`src/rtl/instr_fetch.sv`:
```
// Instruction fetch sequencer: owns the PC, drives the instruction memory and
// presents one latched instruction per two cycles to the control decoder.
module instr_fetch #(
    parameter int                PC_W    = 10,
    parameter int                IW      = 9,
    parameter int                OPW     = 4,
    parameter logic [PC_W-1:0]   LAST_PC = '1
) (
    input  logic              Clk,
    input  logic              Reset,
    input  logic              Start,
    input  logic              Stall,
    input  logic              Branch,
    input  logic              Zero,
    input  logic [PC_W-1:0]   Target,
    output logic [PC_W-1:0]   imem_addr,
    input  logic [IW-1:0]     imem_data,
    output logic [IW-1:0]     Instr,
    output logic [OPW-1:0]    Opcode,
    output logic              InstrValid,
    output logic [PC_W-1:0]   PC,
    output logic              Done
);

    typedef enum logic [1:0] {
        S_IDLE,
        S_WAIT,
        S_ISSUE,
        S_DONE
    } state_t;

    state_t            r_state;
    state_t            w_state_next;
    logic [PC_W-1:0]   r_pc;
    logic [PC_W-1:0]   w_pc_next;
    logic [IW-1:0]     r_instr;
    logic [IW-1:0]     w_instr_next;
    logic              r_valid;
    logic              w_valid_next;
    logic              r_done;
    logic              w_done_next;
    logic              w_taken;

    assign w_taken = Branch & Zero;

    always_ff @(posedge Clk or posedge Reset) begin
        if (Reset) begin
            r_state <= S_IDLE;
            r_pc    <= '0;
            r_instr <= '0;
            r_valid <= 1'b0;
            r_done  <= 1'b0;
        end else begin
            r_state <= w_state_next;
            r_pc    <= w_pc_next;
            r_instr <= w_instr_next;
            r_valid <= w_valid_next;
            r_done  <= w_done_next;
        end
    end

    always_comb begin
        w_state_next = r_state;
        w_pc_next    = r_pc;
        w_instr_next = r_instr;
        w_valid_next = r_valid;
        w_done_next  = r_done;
        case (r_state)
            S_IDLE: begin
                if (Start) begin
                    w_pc_next    = '0;
                    w_state_next = S_WAIT;
                end
            end
            S_WAIT: begin
                // Memory has had the PC as address for a full cycle; capture its word.
                w_instr_next = imem_data;
                w_valid_next = 1'b1;
                w_state_next = S_ISSUE;
            end
            S_ISSUE: begin
                if (!Stall) begin
                    w_valid_next = 1'b0;
                    // A taken branch always continues, even from the last address.
                    if (w_taken) begin
                        w_pc_next    = Target;
                        w_state_next = S_WAIT;
                    end else if (r_pc == LAST_PC) begin
                        w_done_next  = 1'b1;
                        w_state_next = S_DONE;
                    end else begin
                        w_pc_next    = r_pc + PC_W'(1);
                        w_state_next = S_WAIT;
                    end
                end
            end
            S_DONE: begin
                if (Start) begin
                    w_done_next  = 1'b0;
                    w_pc_next    = '0;
                    w_state_next = S_WAIT;
                end
            end
            default: begin
                w_state_next = S_IDLE;
            end
        endcase
    end

    assign imem_addr  = r_pc;
    assign PC         = r_pc;
    assign Instr      = r_instr;
    assign Opcode     = r_instr[IW-1 -: OPW];
    assign InstrValid = r_valid;
    assign Done       = r_done;

endmodule

```
`config.mk`:
```
export PLATFORM = asap7
export DESIGN_NAME = instr_fetch
export DESIGN_NICKNAME = d
export VERILOG_FILES = /design/src/rtl/instr_fetch.sv
export SDC_FILE = /design/constraint.sdc
export NUM_CORES = 1
export LEC_CHECK = 0
export BUFFER_PORTS_ARGS = -buffer_cell BUFx2_ASAP7_75t_R
export CORE_MARGIN = 1.5
export CORE_UTILIZATION = 52
export CORNER = WC
export CTS_BUF_LIST = BUFx2_ASAP7_75t_R
export DETAILED_ROUTE_END_ITERATION = 16
export GPL_TIMING_DRIVEN = 0
export PLACE_DENSITY_LB_ADDON = 0.3
export SYNTH_ARGS = -nofsm -noshare
export SYNTH_HDL_FRONTEND = slang
export SYNTH_SLANG_ARGS = --single-unit
```
`constraint.sdc`:
```
# times in ps, capacitances in fF
create_clock -name Clk -period 590 [get_ports Clk]
set_input_delay 29.5 -clock Clk [delete_from_list [all_inputs] [get_ports Clk]]
set_output_delay 29.5 -clock Clk [all_outputs]
set_load 5 [all_outputs]
```
== Yosys cells after proc, flatten, opt, wreduce, memory -nomap -nowiden ==
Cells that the tools add are included.

* Flip-flop bits (word level): 23
* Bits of input ports: 25
* Output and inout bits: 35
* Logic and storage cells: 43

* Add/subtract/negate cells: 1
* Equality and inequality tests: 10
* Muxes and demuxes: 17
* Bitwise gates (word level): 1
* Reduce and logical (&&, ||, !) cells: 9

{| class="wikitable"
|+ Operators by type and width
! cell !! number
|-
| 10-bit two-way mux || 4
|-
| 10-bit case mux with 2 select lines || 1
|-
| 10-bit by 1-bit adder with 10-bit output, second input constant || 1
|-
| 10-bit equality test, second input constant || 1
|-
| 2-bit two-way mux || 4
|-
| 2-bit inequality test, second input constant || 4
|-
| 2-bit case mux with 3 select lines || 1
|-
| 2-bit nonzero test || 3
|-
| 1-bit two-way mux || 5
|-
| 5-bit AND reduction || 1
|-
| 2-bit equality test, second input constant || 2
|-
| 1-bit case mux with 2 select lines || 2
|-
| 2-bit AND reduction || 2
|-
| 4-bit AND reduction || 1
|-
| 3-bit inequality test, second input constant || 1
|-
| 2-bit by 1-bit equality test with 1-bit output, second input constant || 1
|-
| 2-bit zero test || 1
|-
| 2-bit by 1-bit inequality test with 1-bit output, second input constant || 1
|-
| 2-bit OR reduction || 1
|-
| 1-bit AND || 1
|}

== Logic depth before layout (Yosys ltp) ==
Gate-level depths: netlist of the first run.

* Depth in word-level cells: 5
* Depth in mapped cells: 5
* Gate-level depth less buffers: 5

== Worst setup path before layout of the first run ==
Ideal clock, no wire load.

* Kind: register to register
* Start point: register r_pc[1] (netlist: PC[1])
* End point: register r_pc[8] (netlist: PC[8])
* Setup time: 36.0 ps
* Data arrival time: 480.4 ps
* Data required time: 554.0 ps
* Path slack: 73.6 ps
* Cell stages (with the launch flop): 6
* Path buffers: 0
* Period minus slack after synthesis: 516.4 ps
* Cells stage by stage: DFFASRHQNx1 -> OR5x2 -> OR3x1 -> OR5x2 -> NAND2x1 -> AO221x2

* Word-level cells in the longest chain between the ends: 5
* Elaborated cells between the ends (all ways): 8
* Those cells by class: 1 x add/sub; 2 x eq/ne; 4 x mux; 1 x reduce/logical

{| class="wikitable"
|+ RTL lines
! item !! RTL line !! source
|-
| from (decl) || 34 || <nowiki>logic [PC_W-1:0] r_pc;</nowiki>
|-
| from (signal assigned) || 55 || <nowiki>r_pc <= w_pc_next;</nowiki>
|-
| 10-bit by 1-bit adder with 10-bit output || 92 || <nowiki>w_pc_next = r_pc + PC_W'(1);</nowiki>
|-
| 10-bit two-way mux || 88 || <nowiki>end else if (r_pc == LAST_PC) begin</nowiki>
|-
| 10-bit two-way mux || 85 || <nowiki>if (w_taken) begin</nowiki>
|-
| 10-bit two-way mux || 82 || <nowiki>if (!Stall) begin</nowiki>
|-
| 10-bit case mux with 2 select lines || 68 || <nowiki>case (r_state)</nowiki>
|}

Several ways; a longest one is shown, not always the timed one. The select of a mux whose other input is x is not followed.
A chain may end at the register's enable or synchronous reset.

== Final worst setup path of the first run ==
* Start point: register r_pc[1] (netlist: PC[1])
* End point: register r_pc[9] (netlist: PC[9])

The elaborated chain is that of the path after synthesis.

==> run_results.csv, run 1 <==
group,metric,value,unit
clock_network,cts-root-to-sink-buffers,2,
die,fp.dieArea,86.9,um^2
placed_design,globalplace.congestion,0.490,
layout,stdcell_area,29.5,um^2
timing,grt_setup_unrepaired,"no",
global_routing,gr-total-overflow,0,
die,std_cell_rows,22,
setup_path,timing.critical_path.required,642,ps
yosys,syn_area,20.8,um^2
route,total_via_count_after_detailed_routing,1974,
global_routing,global_route_usage_over_all_layers,7.12,%
die,core_area,37.2,um^2
timing,shortest_period_the_worst_path_allows,566,ps
clock_network,cts.clk_slew.worst_paths,68,ps
route,m3_wirelength,243,um
placed_design,dpl.hpwl,390,um
yosys,post_synth_num_cell_types,28,
route,via_per_inst,6.37,
route,final_antenna_net_count,0,
power_and_ir_drop,p_leak,320,nW
setup_path,cp-end-kind,"register",
placed_design,placedCellCount,283,
layout,post_route_cells_drive_above_1_share,54.5,%
route,highest_metal_layer_with_signal_wires,"M5",
placed_design,place_ws,33.1,ps
timing,max_slew.worst_pin.slew,127,ps
setup_path,cp_slowest_cell,"DFFASRHQNx1",
timing,final.setup_skew,8.77,ps
route,detail_route.iter0.violations,44,
setup_path,crit_path_start,"PC[1]",
layout,area.sequential,8.72,um^2
route,detail_route.drc_violations,0,
setup_path,startpoint_type,"register",
timing,tns,0,ps
clock_network,tritoncts,"done",
placed_design,detailed_place.area,27.3,um^2
route,route.final.wire_length,526,um
setup_path,critical_path_peak_fanout,9,
die,effective_utilization_at_floorplan,55.8,%
route,route.m4.wl,56,um
die,io_pins,60,
yosys,synth-seq-cells,23,
setup_path,crit_family,"simple AND/OR/NAND/NOR gates",
timing,maximum_achievable_frequency,1.77,GHz
route,routed_wire_length_per_instance,1.70,um
yosys,yosys_warnings,1,
global_routing,grt_max_degree,24,
die,die_y,9.32,um
timing,relSlewSlack,60.3,%
job,max_cap_viol_count,0,
yosys,share_of_the_yosys_chip_area_belonging_to_registers,42.0,%
layout,design.final.nets,292,
route,drt_pass1_iterations,2,
clock_network,cts_sinks,23,
min_path,holdCritPathClass,"input port to register",
setup_path,slowest_delay,141,ps
setup_path,rr_startpoint,"PC[1]",
layout,syn_to_final_growth,41.8,%
setup_path,critical_path.cell_chain,"OR5x2 -> OR3x1 -> OR5x2 -> NAND2x1 -> AO221x2",
clock_network,postCtsSetupBuffers,0,
clock_network,cts_htree_levels,1,
min_path,worst_hold_startpoint,"Start",
placed_design,port-buffer-count,59,
power_and_ir_drop,p_per_area,7800,nW/um^2
timing,setup_viol_count_final,0,
die,die-width,9.32,um
outcome,status,"finished clean",
layout,layout.filler_cells,203,
yosys,avgSynthCellArea,0.131,um^2
layout,stdcell_count,310,
layout,ant_cells,0,
layout,multi_input_area,9.52,um^2
clock_network,worstSkewPairLatency,75,ps
route,detail_route.wirelength.m2,181,um
clock_network,clk_root_buffer_cell,"BUFx2",
setup_path,worstSetupPathType,"register to register",
timing,timing_max_transition_violations_final,0,
timing,hold_viol,0,
global_routing,number_of_global_route_vias_before_repair,1736,
timing,finalCritPeriodShare,96.0,%
setup_path,timing.critical_path.arrival,618,ps
global_routing,wire_length_of_the_first_global_routing_pass,809,um
yosys,synthesis.instances,158,
clock_network,tritoncts.num_buffers,3,
setup_path,timing.critical_path.mode_cell,"OR5x2",
power_and_ir_drop,power.ir.vdd_worst,0.00228,V
setup_path,critPathBufInv,0,
timing,setup_slack,23.7,ps
clock_network,post_cts_resize_count,0,
-- cell usage after synthesis (all sizes together) --
cell type,n,share of area (%)
INV,27,5.7
DFFASRHQN,23,42
BUF,18,6.3
OA21,15,7.4
AO21,13,5.5
AND3,8,3.4
AND2,7,2.9
NAND2,5,2.1
AO221,4,3.1
OA211,4,2.2
OR3,4,1.7
OR4,4,2.1
AND4,3,1.5
AO32,3,1.7
NOR2,3,1.3
OA22,3,2.1
AOI21,2,1.1
OAI22,2,1.4
OR5,2,1.3
AO22,1,0.70
AOI22,1,0.70
NOR3,1,0.77
OA31,1,1.1
OAI21,1,0.56
OR2,1,0.56
TIEHI,1,0.21
XNOR2,1,0.77
-- per-layer routing --
layer  up-vias  track usage [%]
M1         729                -
M2        1034             15.4
M3         169             13.3
M4          42             2.28
M5           0             4.15
M6           0                0
M7           -                0
-- final timing paths --
kind,cells after the start,slack [ps],endpoint
setup / recovery,5,24,PC[9]
hold / removal,3,1,r_state[0]
setup reg to reg,5,24,PC[9]
hold reg to reg,1,81,InstrValid
max in group asynchronous,6,444,PC[3]
min in group asynchronous,4,17,Instr[8]
-- worst min-delay path, cell delays in order --
cell and delay (ps):
BUFx2 26, AO21x1 33, OA21x2 25
-- where the power goes --
part	internal [W]	total [W]	switching, W
logic	0.0000639	0.000150	0.0000855
clock network	0.00000488	0.0000168	0.0000119
registers	0.0000528	0.0000633	0.0000105
total	0.000122	0.000230	0.000108
-- flip-flops by register name, indices dropped and copies added, names as in the netlist --
signal / flops
r_state: 2
Instr: 9
InstrValid: 1
PC: 10
Done: 1
-- what timing repair did --
| item | 4_1_cts | 5_1_grt |
|---|---|---|
| setup endpoints to repair | 0 | 0 |
| hold buffers | 14 | 7 |
| hold endpoints to repair | 13 | 12 |
-- logic make-up after synthesis --
logic type      Yosys count  synth area share [%]
compound gates           50                  27.5
buf+inv                  45                  12.0
xor+xnor                  1                 0.772
flops                    23                  42.0
simple gates             38                  17.5
other cells               1                 0.211
-- placed cells by master (no fill, tap or decap), types with 4 or more instances in the layout --
cell / count
NAND2x1: 5
AND3x1: 8
INVx1: 27
OR3x1: 4
AO221x2: 4
AND2x2: 7
OA21x2: 15
TIEHIx1: 23
BUFx2: 101
DFFASRHQNx1: 23
OA211x2: 4
AO21x1: 13
-- layout make-up --
cell class / instances / area share, %
plain buffers: 18 / 4.46
repair buffers: 82 / 20.8
multi-input cells: 89 / 32.3
tie cells: 23 / 3.42
clock inverters: 1 / 0.297
flip-flops and latches: 23 / 29.6
inverters: 27 / 4.01
clock buffers: 3 / 0.743
well taps: 44 / 4.36
-- per-stage QoR --
stage | util, % | hold slack (ps) | total power, W
5_1_grt | 79.2 | -0.174 | 0.000237
3_5_place_dp | 73.4 | 66.8 | 0.000211
6_report | 79.2 | 1.20 | 0.000230
4_1_cts | 77.0 | 1.16 | 0.000228
2_1_floorplan | - | 37.7 | 0.000177
3_3_place_gp | 73.4 | 65.8 | 0.000210
(Power assumes the default switching activity.)
==> run 2: changes to the inputs <==
BUFFER_PORTS_ARGS = not set   (was -buffer_cell BUFx2_ASAP7_75t_R)
CORE_UTILIZATION = 60   (was 52)
DONT_BUFFER_PORTS = 1   (was not set)
==> run_results.csv, run 2 (synthesized netlist as in run 1, its figures left out) <==
group,metric,value,unit
power_and_ir_drop,p_leak,267,nW
outcome,status,"finished clean",
layout,final_common_cell,"BUFx2",
global_routing,grt_max_degree,24,
die,die_y,8.88,um
clock_network,worstSkewPairLatency,72,ps
route,highest_metal_layer_with_signal_wires,"M5",
route,drt_pass1_iterations,2,
placed_design,port-buffer-count,0,
power_and_ir_drop,power.ir.vdd_worst,0.00847,V
clock_network,cts.clk_slew.worst_paths,61,ps
setup_path,critical_path.cell_chain,"OR5x2 -> OR3x1 -> OR5x2 -> NAND2x1 -> AO221x2",
die,effective_utilization_at_floorplan,62.8,%
power_and_ir_drop,power.net_switching,0.000104,W
timing,setup_slack,15.3,ps
clock_network,clk_root_buffer_cell,"BUFx2",
clock_network,cts_htree_levels,1,
route,m3_wirelength,229,um
setup_path,cp_slowest_cell,"DFFASRHQNx1",
min_path,holdCritPathClass,"input port to register",
timing,final.setup_skew,6.96,ps
power_and_ir_drop,p_per_area,8240,nW/um^2
layout,mostFrequentLayoutCells,"BUFx2, INVx1, DFFASRHQNx1, TIEHIx1, OA21x2",
power_and_ir_drop,combPwrFrac,63.9,%
global_routing,global_route_usage_over_all_layers,7.41,%
timing,maximum_achievable_frequency,1.74,GHz
route,via_per_inst,6.51,
placed_design,dpl.hpwl,361,um
setup_path,critical_path_peak_fanout,9,
placed_design,globalplace.congestion,0.514,
route,route.m4.wl,62,um
timing,finalCritPeriodShare,97.4,%
setup_path,critPathBufInv,0,
die,std_cell_rows,21,
global_routing,gr-total-overflow,0,
route,routed_wire_length_per_instance,1.80,um
route,detail_route.iter0.violations,42,
layout,postLayoutCoreUtil,80.2,%
layout,design.final.nets,253,
layout,post_route_cells_drive_above_1_share,46.7,%
timing,shortest_period_the_worst_path_allows,575,ps
setup_path,crit_family,"simple AND/OR/NAND/NOR gates",
job,max_cap_viol_count,0,
die,die-width,8.88,um
timing,setup_viol_count_final,0,
power_and_ir_drop,total_chip_power,0.000219,W
power_and_ir_drop,sequentialPowerShare,29.0,%
layout,largest_reg_flops,10,
route,route.final.wire_length,485,um
setup_path,timing.reg2reg.setup_slack,15,ps
die,fp.dieArea,78.9,um^2
timing,grt_setup_unrepaired,"no",
setup_path,timing.critical_path.arrival,628,ps
clock_network,tritoncts.num_buffers,3,
layout,syn_to_final_growth,27.7,%
setup_path,crit-reg2reg-capture,"PC[6]",
route,detail_route.drc_violations,0,
die,io_pins,60,
setup_path,r2r_cells,5,
global_routing,number_of_global_route_vias_before_repair,1698,
timing,timing_max_transition_violations_final,0,
power_and_ir_drop,power.share.switching,47.6,%
die,core_area,33.1,um^2
timing,tns,0,ps
timing,hold_viol,0,
power_and_ir_drop,p_int,0.000114,W
route,detail_route.wirelength.m2,151,um
min_path,min_path_cells,3,
setup_path,rr_startpoint,"PC[1]",
clock_network,cts-root-to-sink-buffers,2,
setup_path,slowest_delay,142,ps
min_path,worst_hold_startpoint,"imem_data[8]",
layout,layout.filler_cells,164,
route,final_antenna_net_count,0,
placed_design,place_ws,28.5,ps
route,total_via_count_after_detailed_routing,1750,
clock_network,tritoncts,"done",
timing,max_slew.worst_pin.slew,127,ps
power_and_ir_drop,share_clk_of_total_power,7.0,%
setup_path,timing.critical_path.required,643,ps
setup_path,timing.critical_path.mode_cell,"OR5x2",
setup_path,worstSetupPathType,"register to register",
setup_path,cp-end-kind,"register",
layout,ant_cells,0,
setup_path,startpoint_type,"register",
clock_network,cts_sinks,23,
min_path,min_delay_worst_endpoint,"Instr[8]",
global_routing,wire_length_of_the_first_global_routing_pass,766,um
timing,relSlewSlack,60.3,%
## run 2: changes by cell type in the layout (fill, tap and decap cells not counted)
cell | before | now
INVx2 | 0 | 1
INVx4 | 1 | 0
BUFx2 | 101 | 62
## run 2: worst min-delay path, stage by stage
cell and delay (ps):
BUFx2 23, OA21x2 34, BUFx2 26
## run 2: cell type report
| class | count | area (um^2) | share of cell area [%] |
|---|---|---|---|
| Inverter | 27 | 1.18 | 4.45 |
| Sequential cell | 23 | 8.72 | 32.9 |
| Clock inverter | 1 | 0.0583 | 0.220 |
| Tap cell | 42 | 1.22 | 4.62 |
| Tie cell | 23 | 1.01 | 3.79 |
| Buffer | 18 | 1.31 | 4.95 |
| Multi-Input combinational cell | 89 | 9.52 | 35.9 |
| Clock buffer | 3 | 0.219 | 0.825 |
| Timing Repair Buffer | 43 | 3.28 | 12.4 |
## run 2: repair_timing
action                                 4_1_cts  5_1_grt
gates resized for setup                      0        0
setup buffers                                0        0
setup endpoints to repair                    0        0
endpoints found under the hold margin       19       25
hold buffers                                36        5
## run 2: routing by layer
layer,vias to the layer above,global-route usage [%]
M7,-,0
M1,651,-
M2,883,14.7
M6,0,0
M3,174,15.3
M5,0,3.61
M4,42,2.73
## run 2: stage by stage
step | hold WS, ps | instance area [um^2] | cells
after floorplan | 37.7 | 21.7 | 180
after global placement | 38.1 | 23.0 | 222
final | 6.85 | 26.5 | 269
after detailed placement | 39.6 | 23.0 | 222
after global routing | 1.52 | 26.5 | 269
after CTS | 1.27 | 25.9 | 262
## run 2: power by group through the flow
stage,registers [W],logic (W),clock network [W]
after detailed placement,0.0000644,0.000124,0
final,0.0000634,0.000140,0.0000154
after CTS,0.0000633,0.000139,0.0000155
after global routing,0.0000643,0.000145,0.0000167
after floorplan,0.0000628,0.000114,0
after global placement,0.0000640,0.000123,0
## run 2: worst max path at each step
stage                     slack, ps    end  start  cells past startpoint
after global placement           35  PC[6]  PC[1]                      5
after floorplan                  74  PC[8]  PC[1]                      5
after detailed placement         28  PC[6]  PC[1]                      5
final                            15  PC[6]  PC[1]                      5
after CTS                        25  PC[6]  PC[1]                      5
after global routing             11  PC[6]  PC[1]                      5
==> run 3: changes to the inputs <==
CTS_BUF_LIST = BUFx8_ASAP7_75t_R   (was BUFx2_ASAP7_75t_R)
==> run_results.csv, run 3 (synthesized netlist as in run 1, its figures left out) <==
group,metric,value,unit
die,die_y,8.88,um
die,std_cell_rows,21,
clock_network,tritoncts.num_buffers,3,
clock_network,clk_root_buffer_cell,"BUFx8",
placed_design,globalplace.congestion,0.514,
setup_path,critical_path_peak_fanout,9,
placed_design,port-buffer-count,0,
power_and_ir_drop,power.net_switching,0.000105,W
die,die-width,8.88,um
timing,maximum_achievable_frequency,1.75,GHz
global_routing,gr-total-overflow,0,
timing,max_slew.worst_pin.slew,127,ps
timing,finalCritPeriodShare,96.6,%
placed_design,dpl.hpwl,361,um
timing,shortest_period_the_worst_path_allows,570,ps
timing,setup_slack,19.9,ps
power_and_ir_drop,power.share.switching,46.1,%
timing,final.setup_skew,2.63,ps
clock_network,tritoncts,"done",
setup_path,cp-end-kind,"register",
placed_design,place_ws,28.5,ps
setup_path,timing.critical_path.arrival,608,ps
route,route.final.wire_length,502,um
route,detail_route.iter0.violations,27,
timing,tns,0,ps
layout,final_common_cell,"BUFx2",
global_routing,number_of_global_route_vias_before_repair,1677,
route,total_via_count_after_detailed_routing,1704,
setup_path,timing.reg2reg.setup_slack,20,ps
global_routing,wire_length_of_the_first_global_routing_pass,778,um
placed_design,detailed_place.area,23.0,um^2
layout,post_route_cells_drive_above_1_share,43.5,%
die,fp.dieArea,78.9,um^2
power_and_ir_drop,power.ir.vdd_worst,0.00867,V
clock_network,post_cts_resize_count,0,
min_path,holdCritPathClass,"input port to register",
setup_path,startpoint_type,"register",
layout,mostFrequentLayoutCells,"BUFx2, INVx1, DFFASRHQNx1, TIEHIx1, OA21x2",
global_routing,global_route_usage_over_all_layers,7.57,%
die,io_pins,60,
clock_network,cts_htree_levels,1,
layout,ant_cells,0,
die,core_area,33.1,um^2
layout,stdcell_area,25.9,um^2
timing,grt_setup_unrepaired,"no",
layout,largest_reg_flops,10,
job,max_cap_viol_count,0,
power_and_ir_drop,sequentialPowerShare,28.1,%
power_and_ir_drop,combPwrFrac,60.8,%
timing,relSlewSlack,60.3,%
clock_network,cts_sinks,23,
timing,hold_viol,0,
outcome,status,"finished clean",
setup_path,timing.critical_path.required,628,ps
power_and_ir_drop,share_clk_of_total_power,11.1,%
power_and_ir_drop,p_per_area,8770,nW/um^2
clock_network,cts-root-to-sink-buffers,2,
layout,syn_to_final_growth,24.6,%
timing,timing_max_transition_violations_final,0,
power_and_ir_drop,total_chip_power,0.000227,W
setup_path,worstSetupPathType,"register to register",
clock_network,cts.clk_slew.worst_paths,24,ps
die,effective_utilization_at_floorplan,62.8,%
clock_network,worstSkewPairLatency,64,ps
route,detail_route.drc_violations,0,
timing,setup_viol_count_final,0,
power_and_ir_drop,p_int,0.000122,W
route,drt_pass1_iterations,2,
route,routed_wire_length_per_instance,1.96,um
layout,design.final.nets,240,
power_and_ir_drop,p_leak,258,nW
layout,layout.filler_cells,166,
route,via_per_inst,6.66,
route,final_antenna_net_count,0,
global_routing,grt_max_degree,24,
[run 3: changes by cell type in the layout (fill, tap and decap cells not counted), sizes merged]
cell	change
BUF	-13
[run 3: power groups by stage]
stage / registers [W] / clock network, W / logic, W
final: 0.0000638 / 0.0000252 / 0.000138
after global routing: 0.0000648 / 0.0000266 / 0.000143
after CTS: 0.0000638 / 0.0000255 / 0.000136
after detailed placement: 0.0000644 / 0 / 0.000124
after global placement: 0.0000640 / 0 / 0.000123
after floorplan: 0.0000628 / 0 / 0.000114
[run 3: layout make-up]
cell class / instances / area, um^2 / share of cell area [%]
inverter: 27 / 1.18 / 4.56
multi-input combinational: 89 / 9.52 / 36.8
timing repair buffer: 30 / 2.33 / 9.01
tap: 42 / 1.22 / 4.73
clock inverter: 1 / 0.0583 / 0.225
sequential: 23 / 8.72 / 33.7
clock buffer: 3 / 0.525 / 2.03
buffer: 18 / 1.31 / 5.07
tie: 23 / 1.01 / 3.89
[run 3: metrics by stage]
step	util, %	hold slack (ps)	std cells
2_1_floorplan	-	37.7	180
3_3_place_gp	69.4	38.1	222
3_5_place_dp	69.4	39.6	222
4_1_cts	76.9	9.38	252
5_1_grt	78.3	8.21	256
6_report	78.3	10.1	256
[run 3: timing repair]
item	4_1_cts	5_1_grt
endpoints found under the hold margin	14	3
setup buffers	0	0
hold buffers	26	2
[run 3: final timing paths]
| check | from | end | depth (start not counted) |
|---|---|---|---|
| setup / recovery | PC[1] | PC[6] | 5 |
| hold / removal | Target[9] | PC[9] | 2 |
| setup reg to reg | PC[1] | PC[6] | 5 |
| hold reg to reg | InstrValid | InstrValid | 1 |
| max in group asynchronous | Reset | Instr[3] | 3 |
| min in group asynchronous | Reset | InstrValid | 3 |
[run 3: routing by layer]
metal / wire (um) / GRT usage (%)
M7: 0 / 0
M6: 0 / 0
M5: 51 / 4.31
M4: 62 / 2.67
M3: 227 / 15.0
M2: 160 / 15.3
[run 3: worst max-delay path, cell delays in order, from the launching register on]
cell	delay [ps]
DFFASRHQNx1	130
OR5x2	114
OR3x1	59
OR5x2	105
NAND2x1	67
AO221x2	67
